===== src/rtl/seq_det_pkg.sv =====
// seq_det_pkg -- shared constants for the serial pattern detector.
//   PAT_LEN_MIN / PAT_LEN_MAX : legal pattern-length range
//   fill_w()                  : width of a counter that must hold 0..pat_len
package seq_det_pkg;

  localparam int PAT_LEN_MIN = 2;
  localparam int PAT_LEN_MAX = 16;

  // The fill counter saturates at pat_len, so it needs pat_len+1 codes.
  function automatic int fill_w(input int pat_len);
    return $clog2(pat_len + 1);
  endfunction

endpackage


===== src/rtl/seq_detector_param_if.sv =====
// seq_detector_param_if -- serial data / config / result bundle of the detector.
//   in_seq      : serial data bit
//   in_en       : qualifies in_seq
//   overlap     : 1 = overlapping detection, 0 = non-overlapping
//   cfg_load    : load cfg_pattern on this edge
//   cfg_pattern : new pattern, bit [PAT_LEN-1] is received first
//   out_seq     : registered one-cycle match pulse
//   match_cnt   : saturating match count (zero unless SEQ_DET_COUNT_EN)
// Modports: master = stimulus side, slave = detector side.
interface seq_detector_param_if #(
  parameter int PAT_LEN = 3,
  parameter int CNT_W   = 8
);
  logic               in_seq;
  logic               in_en;
  logic               overlap;
  logic               cfg_load;
  logic [PAT_LEN-1:0] cfg_pattern;
  logic               out_seq;
  logic [CNT_W-1:0]   match_cnt;

  modport master (
    output in_seq, in_en, overlap, cfg_load, cfg_pattern,
    input  out_seq, match_cnt
  );

  modport slave (
    input  in_seq, in_en, overlap, cfg_load, cfg_pattern,
    output out_seq, match_cnt
  );
endinterface


===== src/rtl/seq_detector_param.sv =====
// seq_detector_param -- parameterised serial pattern detector.
// Shifts qualified bits into a PAT_LEN-bit history and pulses out_seq for one
// cycle when the history equals the active pattern and at least PAT_LEN bits
// have been collected since reset / load / the last non-overlapping match.
// Ports:
//   clk   : clock, rising edge
//   reset : asynchronous active-low reset
//   bus   : seq_detector_param_if.slave (data, config, out_seq, match_cnt)
// Build option: define SEQ_DET_COUNT_EN to compile in the saturating match
// counter; otherwise match_cnt is tied to zero and no counter flops exist.
module seq_detector_param
  import seq_det_pkg::*;
#(
  parameter int               PAT_LEN = 3,
  parameter logic [PAT_LEN-1:0] PAT_RST = 3'b101,
  parameter int               CNT_W   = 8
) (
  input  logic                  clk,
  input  logic                  reset,
  seq_detector_param_if.slave   bus
);

  localparam int                FILL_W    = fill_w(PAT_LEN);
  localparam logic [FILL_W-1:0] FILL_FULL = FILL_W'(PAT_LEN);

  if (PAT_LEN < PAT_LEN_MIN || PAT_LEN > PAT_LEN_MAX) begin : g_bad_len
    $error("seq_detector_param: PAT_LEN out of range");
  end

  logic [PAT_LEN-1:0] r_hist, r_pat;
  logic [FILL_W-1:0]  r_fill;
  logic               r_out;

  logic [PAT_LEN-1:0] w_shift, w_hist_nxt, w_pat_nxt;
  logic [FILL_W-1:0]  w_fill_inc, w_fill_nxt;
  logic               w_match;

  assign w_shift    = {r_hist[PAT_LEN-2:0], bus.in_seq};
  assign w_fill_inc = (r_fill == FILL_FULL) ? FILL_FULL : r_fill + FILL_W'(1);

  // Load has priority over data: the bit on a load edge is dropped even if
  // in_en is high, and the fill restart guarantees no stale match.
  always_comb begin
    w_hist_nxt = r_hist;
    w_fill_nxt = r_fill;
    w_pat_nxt  = r_pat;
    w_match    = 1'b0;
    if (bus.cfg_load) begin
      w_pat_nxt  = bus.cfg_pattern;
      w_fill_nxt = '0;
    end else if (bus.in_en) begin
      w_hist_nxt = w_shift;
      w_fill_nxt = w_fill_inc;
      w_match    = (w_shift == r_pat) && (w_fill_inc == FILL_FULL);
      // Non-overlapping: history bits may stay, the cleared fill masks them.
      if (w_match && !bus.overlap) w_fill_nxt = '0;
    end
  end

  always_ff @(posedge clk or negedge reset) begin
    if (!reset) begin
      r_hist <= '0;
      r_fill <= '0;
      r_pat  <= PAT_RST;
      r_out  <= 1'b0;
    end else begin
      r_hist <= w_hist_nxt;
      r_fill <= w_fill_nxt;
      r_pat  <= w_pat_nxt;
      r_out  <= w_match;
    end
  end

  assign bus.out_seq = r_out;

`ifdef SEQ_DET_COUNT_EN
  logic [CNT_W-1:0] r_cnt;

  // Saturates at all-ones; cfg_load intentionally leaves it alone.
  always_ff @(posedge clk or negedge reset) begin
    if (!reset)                     r_cnt <= '0;
    else if (w_match && ~&r_cnt)    r_cnt <= r_cnt + CNT_W'(1);
  end

  assign bus.match_cnt = r_cnt;
`else
  assign bus.match_cnt = {CNT_W{1'b0}};
`endif

endmodule


===== src/flat_wrapper.sv =====
// flat-port wrapper written by rule: the top's interface ports become plain ports
module seq_detector_param_flat import seq_det_pkg::*;
#(
  parameter int               PAT_LEN = 3,
  parameter logic [PAT_LEN-1:0] PAT_RST = 3'b101,
  parameter int               CNT_W   = 8
)
  (clk, reset, bus_in_seq, bus_in_en, bus_overlap, bus_cfg_load, bus_cfg_pattern, bus_out_seq, bus_match_cnt);
  seq_detector_param_if #(.PAT_LEN(PAT_LEN), .CNT_W(CNT_W)) bus_i ();
  input  logic clk;
  input  logic reset;
  input wire logic [$bits(bus_i.in_seq)-1:0] bus_in_seq;
  input wire logic [$bits(bus_i.in_en)-1:0] bus_in_en;
  input wire logic [$bits(bus_i.overlap)-1:0] bus_overlap;
  input wire logic [$bits(bus_i.cfg_load)-1:0] bus_cfg_load;
  input wire logic [$bits(bus_i.cfg_pattern)-1:0] bus_cfg_pattern;
  output wire logic [$bits(bus_i.out_seq)-1:0] bus_out_seq;
  output wire logic [$bits(bus_i.match_cnt)-1:0] bus_match_cnt;
  assign bus_i.in_seq = bus_in_seq;
  assign bus_i.in_en = bus_in_en;
  assign bus_i.overlap = bus_overlap;
  assign bus_i.cfg_load = bus_cfg_load;
  assign bus_i.cfg_pattern = bus_cfg_pattern;
  assign bus_out_seq = bus_i.out_seq;
  assign bus_match_cnt = bus_i.match_cnt;
  seq_detector_param #(.PAT_LEN(PAT_LEN), .PAT_RST(PAT_RST), .CNT_W(CNT_W)) u_core (.clk(clk), .reset(reset), .bus(bus_i));
endmodule

===== config.mk =====
export PLATFORM = asap7
export DESIGN_NAME = seq_detector_param_flat
export DESIGN_NICKNAME = d
export VERILOG_FILES = /design/src/rtl/seq_det_pkg.sv /design/src/rtl/seq_detector_param_if.sv /design/src/rtl/seq_detector_param.sv /design/src/flat_wrapper.sv
export SDC_FILE = /design/constraint.sdc
export NUM_CORES = 1
export LEC_CHECK = 0
export BUFFER_PORTS_ARGS = -buffer_cell BUFx2_ASAP7_75t_R
export CORE_MARGIN = 1
export CORE_UTILIZATION = 34
export CORNER = TC
export DETAILED_ROUTE_END_ITERATION = 10
export PLACE_DENSITY = 0.6
export SLEW_MARGIN = 20
export SYNTH_ARGS = -nofsm -noshare
export SYNTH_HDL_FRONTEND = slang
export SYNTH_SLANG_ARGS = --single-unit

===== constraint.sdc =====
# times in ps, capacitances in fF
create_clock -name clk -period 183 [get_ports clk]
set_clock_uncertainty 5 [all_clocks]
set_input_delay 18.3 -clock clk [delete_from_list [all_inputs] [get_ports clk]]
set_output_delay 18.3 -clock clk [all_outputs]
set_load 3 [all_outputs]

==> results of run 1 <==
-- metal layers --
metal,part of all wire,track usage
M4,0.098,0.0227
M7,0,0
M6,0,0
M2,0.35,0.0671
M3,0.46,0.0610
M5,0.089,0.0327
-- registers in the layout (all words and copies together), names as in the netlist --
signal and flops:
u_core.r_pat 3, u_core.r_fill 2, u_core.r_hist 2, u_core.bus.out_seq 1
-- timing repair --
action	4_1_cts	5_1_grt
setup buffers	1	1
pin swaps	4	0
endpoints found under the setup margin	2	3
hold buffers	5	0
resized for setup	0	0
endpoints found under the hold margin	11	0
-- Yosys cell counts, types with 2 or more instances --
master	instances
DFFASRHQNx1	8
NOR2x1	4
OR3x1	2
XOR2x2	2
INVx1	4
AO21x1	3
NAND2x1	3
BUFx2	9
-- metrics by stage --
| step | utilization | power, mW | cell area (um^2) | instances | setup WS (ps) |
|---|---|---|---|---|---|
| detailed placement | 0.489 | 0.0816 | 8.34 | 96 | -16.4 |
| finish | 0.533 | 0.117 | 9.10 | 106 | -15.9 |
| global placement | 0.489 | 0.0813 | 8.34 | 96 | -17.2 |
| CTS | 0.528 | 0.117 | 9.01 | 105 | -14.5 |
| floorplan | - | 0.0723 | 6.85 | 59 | -17.4 |
| global route | 0.533 | 0.122 | 9.10 | 106 | -18.6 |
-- worst min-delay path, cell delays in order --
cell	delay, ps
BUFx2	13
BUFx2	15
BUFx2	29
-- cells in the final DEF (no fill, tap or decap), drive strengths merged --
cell type | Yosys | layout
AND3 | 2 | 2
AND4 | 1 | 1
AO21 | 3 | 3
AOI21 | 1 | 1
BUF | 9 | 26
DFFASRHQN | 8 | 8
INV | 4 | 4
NAND2 | 3 | 3
NOR2 | 4 | 4
OA21 | 1 | 1
OAI21 | 1 | 1
OR3 | 2 | 2
OR4 | 1 | 1
TIEHI | 1 | 8
TIELO | 1 | 8
XNOR2 | 1 | 1
XOR2 | 2 | 2
-- where the power goes --
group	internal, mW	switching [mW]	total (mW)	leakage (nW)
clock network	0.0167	0.0168	0.0335	0.205
logic	0.0195	0.0157	0.0352	4.04
registers	0.0448	0.00366	0.0485	1.36
-- cell families (layout without fill, tap and decap cells) --
logic type,count (synthesis),after routing,share of synthesized area
AOI/OAI and AO/OA,6,6,0.0958
xor gates and xnor gates,3,3,0.0794
buffers and inverters,13,30,0.133
DFF,8,8,0.486
other,2,16,0.0140
and+or+nand+nor,13,13,0.192
-- area by class of cell --
class,instances,area share
Clock buffer,3,0.0240
Multi-Input combinational cell,22,0.252
Inverter,4,0.0192
Sequential cell,8,0.333
Timing Repair Buffer,23,0.199
Tap cell,30,0.0962
Tie cell,16,0.0769
-- worst max-delay path by stage --
stage | from | endpoint | cells after the start
finish | u_core.r_hist[0]$_DFFE_PN0P_ | u_core.r_fill[1]$_DFFE_PN0P_ | 4
global route | u_core.r_hist[0]$_DFFE_PN0P_ | u_core.r_fill[1]$_DFFE_PN0P_ | 4
CTS | u_core.r_pat[1]$_DFFE_PN0P_ | u_core.r_fill[0]$_DFFE_PN0P_ | 4
detailed placement | u_core.r_pat[2]$_DFFE_PN1P_ | u_core.r_fill[0]$_DFFE_PN0P_ | 4
global placement | u_core.r_pat[2]$_DFFE_PN1P_ | u_core.r_fill[0]$_DFFE_PN0P_ | 4
floorplan | u_core.r_hist[0]$_DFFE_PN0P_ | u_core.r_fill[0]$_DFFE_PN0P_ | 4
==> reports/metrics.cfg, run 1 <==
[critical_path]
path_delay_family=simple AND/OR/NAND/NOR gates
r2r-start=u_core.r_hist[0]$_DFFE_PN0P_
path_buf_inv=0
cp-start-kind=register
path_class=register to register
reg2reg_depth=4
endpoint_kind=register
r2r-end=u_core.r_fill[1]$_DFFE_PN0P_
crit_chain=XOR2x2, OR4x1, OR3x1, AND3x2
required_ps=210
slowest_delay_ps=63
cpMaxStageDelayCell=DFFASRHQNx1
arrival_ps=226
reg2reg_slack_ps=-16
crit_fanout=2

[clock_network]
cts_tree=built
cts_made_buffers=3
clk_latency_ps=37
ctsRootBufferMaster=BUFx2
cts.path.max_buffers=2
cts.sinks=8
htree_levels=1
clkTransAtPathRegs_ps=15

[layout]
regArea_um2=3.03
antennaDiodeCount=0
area_delta_synth_final_pct=45.8
drive_gt1_frac=0.408
finalNetCount=87
fillCellCount=111
multi_input_area_um2=2.29

[detailed_routing]
wirelength_um=112
dr_wl_m3_um=51
vias=464
wirelength_m2_um=39
drc=0
drtIter0Drc=0
wl_m4_um=11
avgViaCountPerCell=4.38
antenna_left=0
wl_per_cell_um=1.06
firstDrtPassIters=1

[grt]
grt_overflow=0
first_global_vias=439
grt_util_all_layers=0.0365
grt_max_degree=9
grt_pass1_wl_um=172

[timing]
min_period_ps=199
rsz0062_at_grt=yes
setup_slack_ps=-15.9
fin_crit_sh=1.09
fmax_ghz=5.03
setup_violations=3
fin_setup_tns_ps=-39.5
max_slew_margin=0.865
final-max-slew-violation-count=0
hold_violations=0
tightestPinTransition_ps=43.2
whs_ps=3.16

[worst_hold_path]
hp-class=primary input to async pin

[synth]
ys_seq_area_frac=0.486
avgSynthCellArea_um2=0.139
yosys_most_used_dff=DFFASRHQNx1
async_flop_share=1.00
synth_area_um2=6.24
synth_cell_types=18
ys_warn_count=1
synth_top_area_share=0.486
yosys.area.top_type=DFFASRHQNx1
synth-seq-cells=8
synthCells=45
ys_top_cells_by_area=DFFASRHQNx1, BUFx2, NOR2x1, XOR2x2, AO21x1

[floorplanning]
die_area_um2=39.5
initial_core_util=0.366
die_y_um=6.28
rows=15
core_um2=17.1
io_pins=18
die_w_um=6.28

[placement]
dp_hpwl_um=88.5
gp_congestion=0.473
portBuffers=9

[status]
violations=setup timing
outcome=complete, but fails checks

[job]
drv_cap=0

[power]
p_per_area_nw_per_um2=12900
ir_worst_vdd_mv=2.31
p_leak_nw=5.60

(Power assumes the default switching activity.)
==> run 2: changes to the inputs <==
- clock period: 183 -> 170 ps (I/O delays scaled with it)
==> reports/metrics.cfg, run 2 (synthesized netlist as in run 1, its figures left out) <==
[critical_path]
endpoint_kind=register  ; unchanged
path_buf_inv=0  ; unchanged
slowest_delay_ps=65  ; was 63 ps
cpMaxStageDelayCell=DFFASRHQNx1  ; unchanged
crit_fanout=2  ; unchanged
reg2reg_depth=4  ; unchanged
arrival_ps=226  ; about the same
cp-start-kind=register  ; unchanged
required_ps=199  ; was 210 ps
path_class=register to register  ; unchanged
reg2reg_slack_ps=-28  ; was -16 ps
crit_chain=XOR2x2, OR4x1, OR3x1, AND4x2  ; was XOR2x2, OR4x1, OR3x1, AND3x2
path_delay_family=simple AND/OR/NAND/NOR gates  ; unchanged
r2r-start=u_core.r_hist[0]$_DFFE_PN0P_  ; unchanged
r2r-end=u_core.r_fill[0]$_DFFE_PN0P_  ; was u_core.r_fill[1]$_DFFE_PN0P_

[floorplanning]
io_pins=18  ; unchanged
die_y_um=6.28  ; unchanged
die_area_um2=39.5  ; unchanged
core_um2=17.1  ; unchanged
rows=15  ; unchanged
initial_core_util=0.366  ; unchanged
die_w_um=6.28  ; unchanged

[detailed_routing]
vias=477  ; was 464
wirelength_um=108  ; was 112 um
avgViaCountPerCell=4.42  ; was 4.38
drtIter0Drc=0  ; unchanged
firstDrtPassIters=1  ; unchanged
drc=0  ; unchanged
wl_per_cell_um=1.00  ; was 1.06 um
antenna_left=0  ; unchanged

[layout]
layout_commonest_cell=BUFx2  ; unchanged
finalNetCount=89  ; was 87
final_cells=108  ; was 106
final_cell_mix=BUFx2, BUFx3, TIELOx1, DFFASRHQNx1, TIEHIx1  ; unchanged
final_util=0.544  ; was 0.533
antennaDiodeCount=0  ; unchanged
area_delta_synth_final_pct=48.6  ; was 45.8%
largest_reg_flops=3  ; unchanged
reg_top3=u_core.r_pat: 3 flops, u_core.r_fill: 2 flops, u_core.r_hist: 2 flops  ; unchanged
drive_gt1_frac=0.423  ; was 0.408
regMostFlops=u_core.r_pat  ; unchanged

[placement]
portBuffers=9  ; unchanged
gp_congestion=0.474  ; was 0.473
placedCellCount=97  ; was 96
dp_hpwl_um=88.6  ; was 88.5 um

[timing]
fin_crit_sh=1.16  ; was 1.09
hold_violations=0  ; unchanged
setup_violations=3  ; unchanged
fmax_ghz=5.06  ; was 5.03 GHz
min_period_ps=198  ; was 199 ps
final-max-slew-violation-count=0  ; unchanged
fin_setup_tns_ps=-73.6  ; was -39.5 ps
setup_slack_ps=-27.8  ; was -15.9 ps
rsz0062_at_grt=yes  ; unchanged
tightestPinTransition_ps=43.1  ; was 43.2 ps
whs_ps=1.10  ; was 3.16 ps
max_slew_margin=0.865  ; about the same

[grt]
grt_overflow=0  ; unchanged
grt_util_all_layers=0.0371  ; was 0.0365
grt_pass1_wl_um=182  ; was 172 um
grt_max_degree=9  ; unchanged
first_global_vias=483  ; was 439

[clock_network]
cts.path.max_buffers=2  ; unchanged
cts_made_buffers=3  ; unchanged
clk_latency_ps=38  ; was 37 ps
cts_tree=built  ; unchanged
cts.repair.resized=0  ; unchanged
htree_levels=1  ; unchanged
cts.sinks=8  ; unchanged
clkTransAtPathRegs_ps=16  ; was 15 ps
ctsRootBufferMaster=BUFx2  ; unchanged

[status]
violations=setup timing  ; unchanged
outcome=complete, but fails checks  ; unchanged

[power]
p_leak_nw=5.83  ; was 5.60 nW
ir_worst_vdd_mv=2.61  ; was 2.31 mV
p_per_area_nw_per_um2=14000  ; was 12,900 nW/um^2

[worst_hold_path]
hp-class=primary input to async pin  ; unchanged

[job]
drv_cap=0  ; unchanged

## run 2: changes by cell type in the layout (fill, tap and decap cells not counted)
cell,before,now
BUFx3,9,11
## run 2: worst reg2reg max path: stages (launching register included)
cell	delay [ps]
DFFASRHQNx1	65
XOR2x2	33
OR4x1	39
OR3x1	32
AND4x2	20
## run 2: metal layers
| metal | share of wire | wire length (um) | GRT usage |
|---|---|---|---|
| M7 | 0 | 0 | 0 |
| M6 | 0 | 0 | 0 |
| M5 | 0.083 | 9 | 0.0316 |
| M4 | 0.083 | 9 | 0.0186 |
| M3 | 0.46 | 50 | 0.0665 |
| M2 | 0.36 | 39 | 0.0680 |
## run 2: stage by stage
stage	worst slack [ps]	cell area, um^2	power, mW
2_1_floorplan	-30.4	6.85	0.0778
3_3_place_gp	-27.1	8.43	0.0877
4_1_cts	-28.6	9.27	0.130
3_5_place_dp	-28.5	8.43	0.0880
5_1_grt	-35.1	9.27	0.134
6_report	-27.8	9.27	0.130
## run 2: final cells by class
type,instances,area (um^2)
fillers,109,7.79
flip-flops and latches,8,3.03
multi-input cells,22,2.29
repair buffers,25,1.98
well taps,30,0.875
tie cells,16,0.700
clock buffers,3,0.219
inverters,4,0.175
## run 2: how the worst max path moves through the flow
stage | startpoint | to | slack [ps] | cells after the start
final | u_core.r_hist[0]$_DFFE_PN0P_ | u_core.r_fill[0]$_DFFE_PN0P_ | -28 | 4
after global routing | u_core.r_pat[2]$_DFFE_PN1P_ | u_core.r_fill[0]$_DFFE_PN0P_ | -35 | 4
after CTS | u_core.r_hist[0]$_DFFE_PN0P_ | u_core.r_fill[0]$_DFFE_PN0P_ | -29 | 4
after detailed placement | u_core.r_hist[1]$_DFFE_PN0P_ | u_core.r_fill[0]$_DFFE_PN0P_ | -28 | 4
after global placement | u_core.r_pat[2]$_DFFE_PN1P_ | u_core.r_fill[0]$_DFFE_PN0P_ | -27 | 4
after floorplan | u_core.r_hist[0]$_DFFE_PN0P_ | u_core.r_fill[0]$_DFFE_PN0P_ | -30 | 4
## run 2: power by group
part	internal [mW]	total [mW]	leakage, nW	switching [mW]
clock network	0.0181	0.0370	0.205	0.0190
logic	0.0230	0.0404	4.27	0.0173
registers	0.0483	0.0522	1.36	0.00396
total	0.0894	0.130	5.83	0.0403
## run 2: timing repair
| item | CTS | global route |
|---|---|---|
| endpoints found under the hold margin | 11 | 0 |
| hold buffers | 5 | 0 |
| setup endpoints to repair | 3 | 3 |
| pin swaps | 3 | 1 |
| cloned | 0 | 0 |
| setup buffers | 3 | 0 |
==> run 3: changes to the inputs <==
- PLACE_DENSITY: 0.6 -> 0.58
- clock period: 170 -> 230 ps (I/O delays scaled with it)
==> reports/metrics.cfg, run 3 (synthesized netlist as in run 1, its figures left out) <==
[detailed_routing]
vias=402  ; was 477
firstDrtPassIters=2  ; was 1
wl_per_cell_um=0.979  ; was 1.00 um
antenna_left=0  ; unchanged
wirelength_um=95  ; was 108 um
drtIter0Drc=5  ; was 0
avgViaCountPerCell=4.14  ; was 4.42
drc=0  ; unchanged

[critical_path]
slowest_delay_ps=71  ; was 65 ps
arrival_ps=225  ; was 226 ps
path_buf_inv=0  ; unchanged
r2r-end=u_core.r_fill[0]$_DFFE_PN0P_  ; unchanged
r2r-start=u_core.r_hist[0]$_DFFE_PN0P_  ; unchanged
path_class=register to register  ; unchanged
reg2reg_depth=4  ; unchanged
crit_chain=XOR2x2, OR4x1, OR3x1, AND4x2  ; unchanged
reg2reg_slack_ps=19  ; was -28 ps
path_delay_family=simple AND/OR/NAND/NOR gates  ; unchanged
critPathCapture=u_core.r_fill[0]$_DFFE_PN0P_  ; unchanged
crit_start=u_core.r_hist[0]$_DFFE_PN0P_  ; unchanged
cp-start-kind=register  ; unchanged
cp.depth=4  ; unchanged
required_ps=244  ; was 199 ps
cpMaxStageDelayCell=DFFASRHQNx1  ; unchanged
endpoint_kind=register  ; unchanged
crit_fanout=3  ; was 2

[timing]
fmax_ghz=4.74  ; was 5.06 GHz
fin_crit_sh=0.918  ; was 1.16
hold_violations=0  ; unchanged
fin_setup_tns_ps=0  ; was -73.6 ps
max_slew_margin=0.860  ; was 0.865
min_period_ps=211  ; was 198 ps
setup_slack_ps=19.0  ; was -27.8 ps
tightestPinTransition_ps=44.7  ; was 43.1 ps
final-max-slew-violation-count=0  ; unchanged
setup_violations=0  ; was 3
rsz0062_at_grt=no  ; was yes

[power]
total_power_mw=0.0868  ; was 0.130 mW
p_clk_frac=0.304  ; was 0.286
ir_worst_vdd_mv=3.34  ; was 2.61 mV
comb_power_share=0.242  ; was 0.311
p_per_area_nw_per_um2=10400  ; was 14,000 nW/um^2
p_switching_mw=0.0272  ; was 0.0403 mW
p_leak_nw=4.48  ; was 5.83 nW
p_int_mw=0.0596  ; was 0.0894 mW
swShare=0.313  ; was 0.311
pwr-share-seq=0.454  ; was 0.403

[grt]
grt_pass1_wl_um=163  ; was 182 um
grt_overflow=0  ; unchanged
grt_max_degree=9  ; unchanged
first_global_vias=448  ; was 483
grt_util_all_layers=0.0338  ; was 0.0371

[layout]
final_cell_mix=BUFx2, TIELOx1, DFFASRHQNx1, TIEHIx1  ; was BUFx2, BUFx3, TIELOx1, DFFASRHQNx1, TIEHIx1
area_delta_synth_final_pct=33.2  ; was 48.6%
finalNetCount=78  ; was 89
largest_reg_flops=3  ; unchanged
final_util=0.487  ; was 0.544
antennaDiodeCount=0  ; unchanged
regMostFlops=u_core.r_pat  ; unchanged
layout_commonest_cell=BUFx2  ; unchanged
reg_top3=u_core.r_pat: 3 flops, u_core.r_fill: 2 flops, u_core.r_hist: 2 flops  ; unchanged
drive_gt1_frac=0.328  ; was 0.423

[clock_network]
clkTransAtPathRegs_ps=15  ; was 16 ps
cts.repair.resized=0  ; unchanged
cts.sinks=8  ; unchanged
postCtsSetupRepairBufs=0  ; was 3
clk_latency_ps=37  ; was 38 ps
ctsRootBufferMaster=BUFx2  ; unchanged
cts_hold_buf=2  ; was 5
cts.path.max_buffers=2  ; unchanged
cts_tree=built  ; unchanged
htree_levels=1  ; unchanged
cts_made_buffers=3  ; unchanged

[placement]
gp_congestion=0.464  ; was 0.474
dpl_worst_slack_ps=20.6  ; was -28.5 ps
portBuffers=9  ; unchanged
dp_hpwl_um=77.4  ; was 88.6 um

[job]
drv_cap=0  ; unchanged

[floorplanning]
io_pins=18  ; unchanged
rows=15  ; unchanged
die_y_um=6.28  ; unchanged
initial_core_util=0.366  ; unchanged
core_um2=17.1  ; unchanged
die_w_um=6.28  ; unchanged
die_area_um2=39.5  ; unchanged

[worst_hold_path]
hp-class=primary input to async pin  ; unchanged

[status]
outcome=finished, final reports clean  ; was complete, but fails checks

run 3: cell count changes in the layout (fill, tap and decap cells not counted):
cell / delta
BUFx3: -11
run 3: how the worst min path moves through the flow:
stage / start / to / cells after the start / slack [ps]
detailed placement: reset / u_core.r_hist[0]$_DFFE_PN0P_ / 1 / 19
global route: bus_in_seq / u_core.r_hist[0]$_DFFE_PN0P_ / 2 / 7
global placement: reset / u_core.r_hist[0]$_DFFE_PN0P_ / 1 / 19
finish: reset / u_core.r_hist[0]$_DFFE_PN0P_ / 3 / 7
floorplan: reset / u_core.r_pat[0]$_DFFE_PN1P_ / 0 / -9
CTS: bus_cfg_pattern[2] / u_core.r_pat[2]$_DFFE_PN1P_ / 2 / 0.1
run 3: final cells by class:
type                       count  area, um^2
fill                         113        8.75
tap                           30       0.875
multi-input combinational     22        2.29
inverter                       4       0.175
clock buffer                   3       0.219
tie                           16       0.700
sequential                     8        3.03
timing repair buffer          14        1.02
run 3: per-stage QoR:
step / std cells / hold slack (ps) / cell area (um^2)
5_1_grt: 97 / 6.99 / 8.31
2_1_floorplan: 59 / -8.67 / 6.85
6_report: 97 / 7.29 / 8.31
4_1_cts: 94 / 0.107 / 8.09
3_5_place_dp: 89 / 19.0 / 7.73
3_3_place_gp: 89 / 18.9 / 7.73
run 3: per-layer routing:
layer,routed length (um),track usage,vias up
M7,0,0,-
M6,0,0,0
M5,8,0.0263,0
M4,10,0.0309,11
M3,40,0.0508,35
M2,35,0.0634,196
M1,-,-,160
run 3: worst register-to-register path, stage delays in order (launching register included):
cell and delay [ps]:
DFFASRHQNx1 71, XOR2x2 42, OR4x1 20, OR3x1 21
AND4x2 34
run 3: power by group through the flow:
stage / registers (mW) / logic, mW / clock network (mW)
floorplan: 0.0398 / 0.0178 / 0
global placement: 0.0401 / 0.0193 / 0
detailed placement: 0.0401 / 0.0195 / 0
CTS: 0.0394 / 0.0201 / 0.0268
global route: 0.0397 / 0.0221 / 0.0284
finish: 0.0394 / 0.0210 / 0.0264
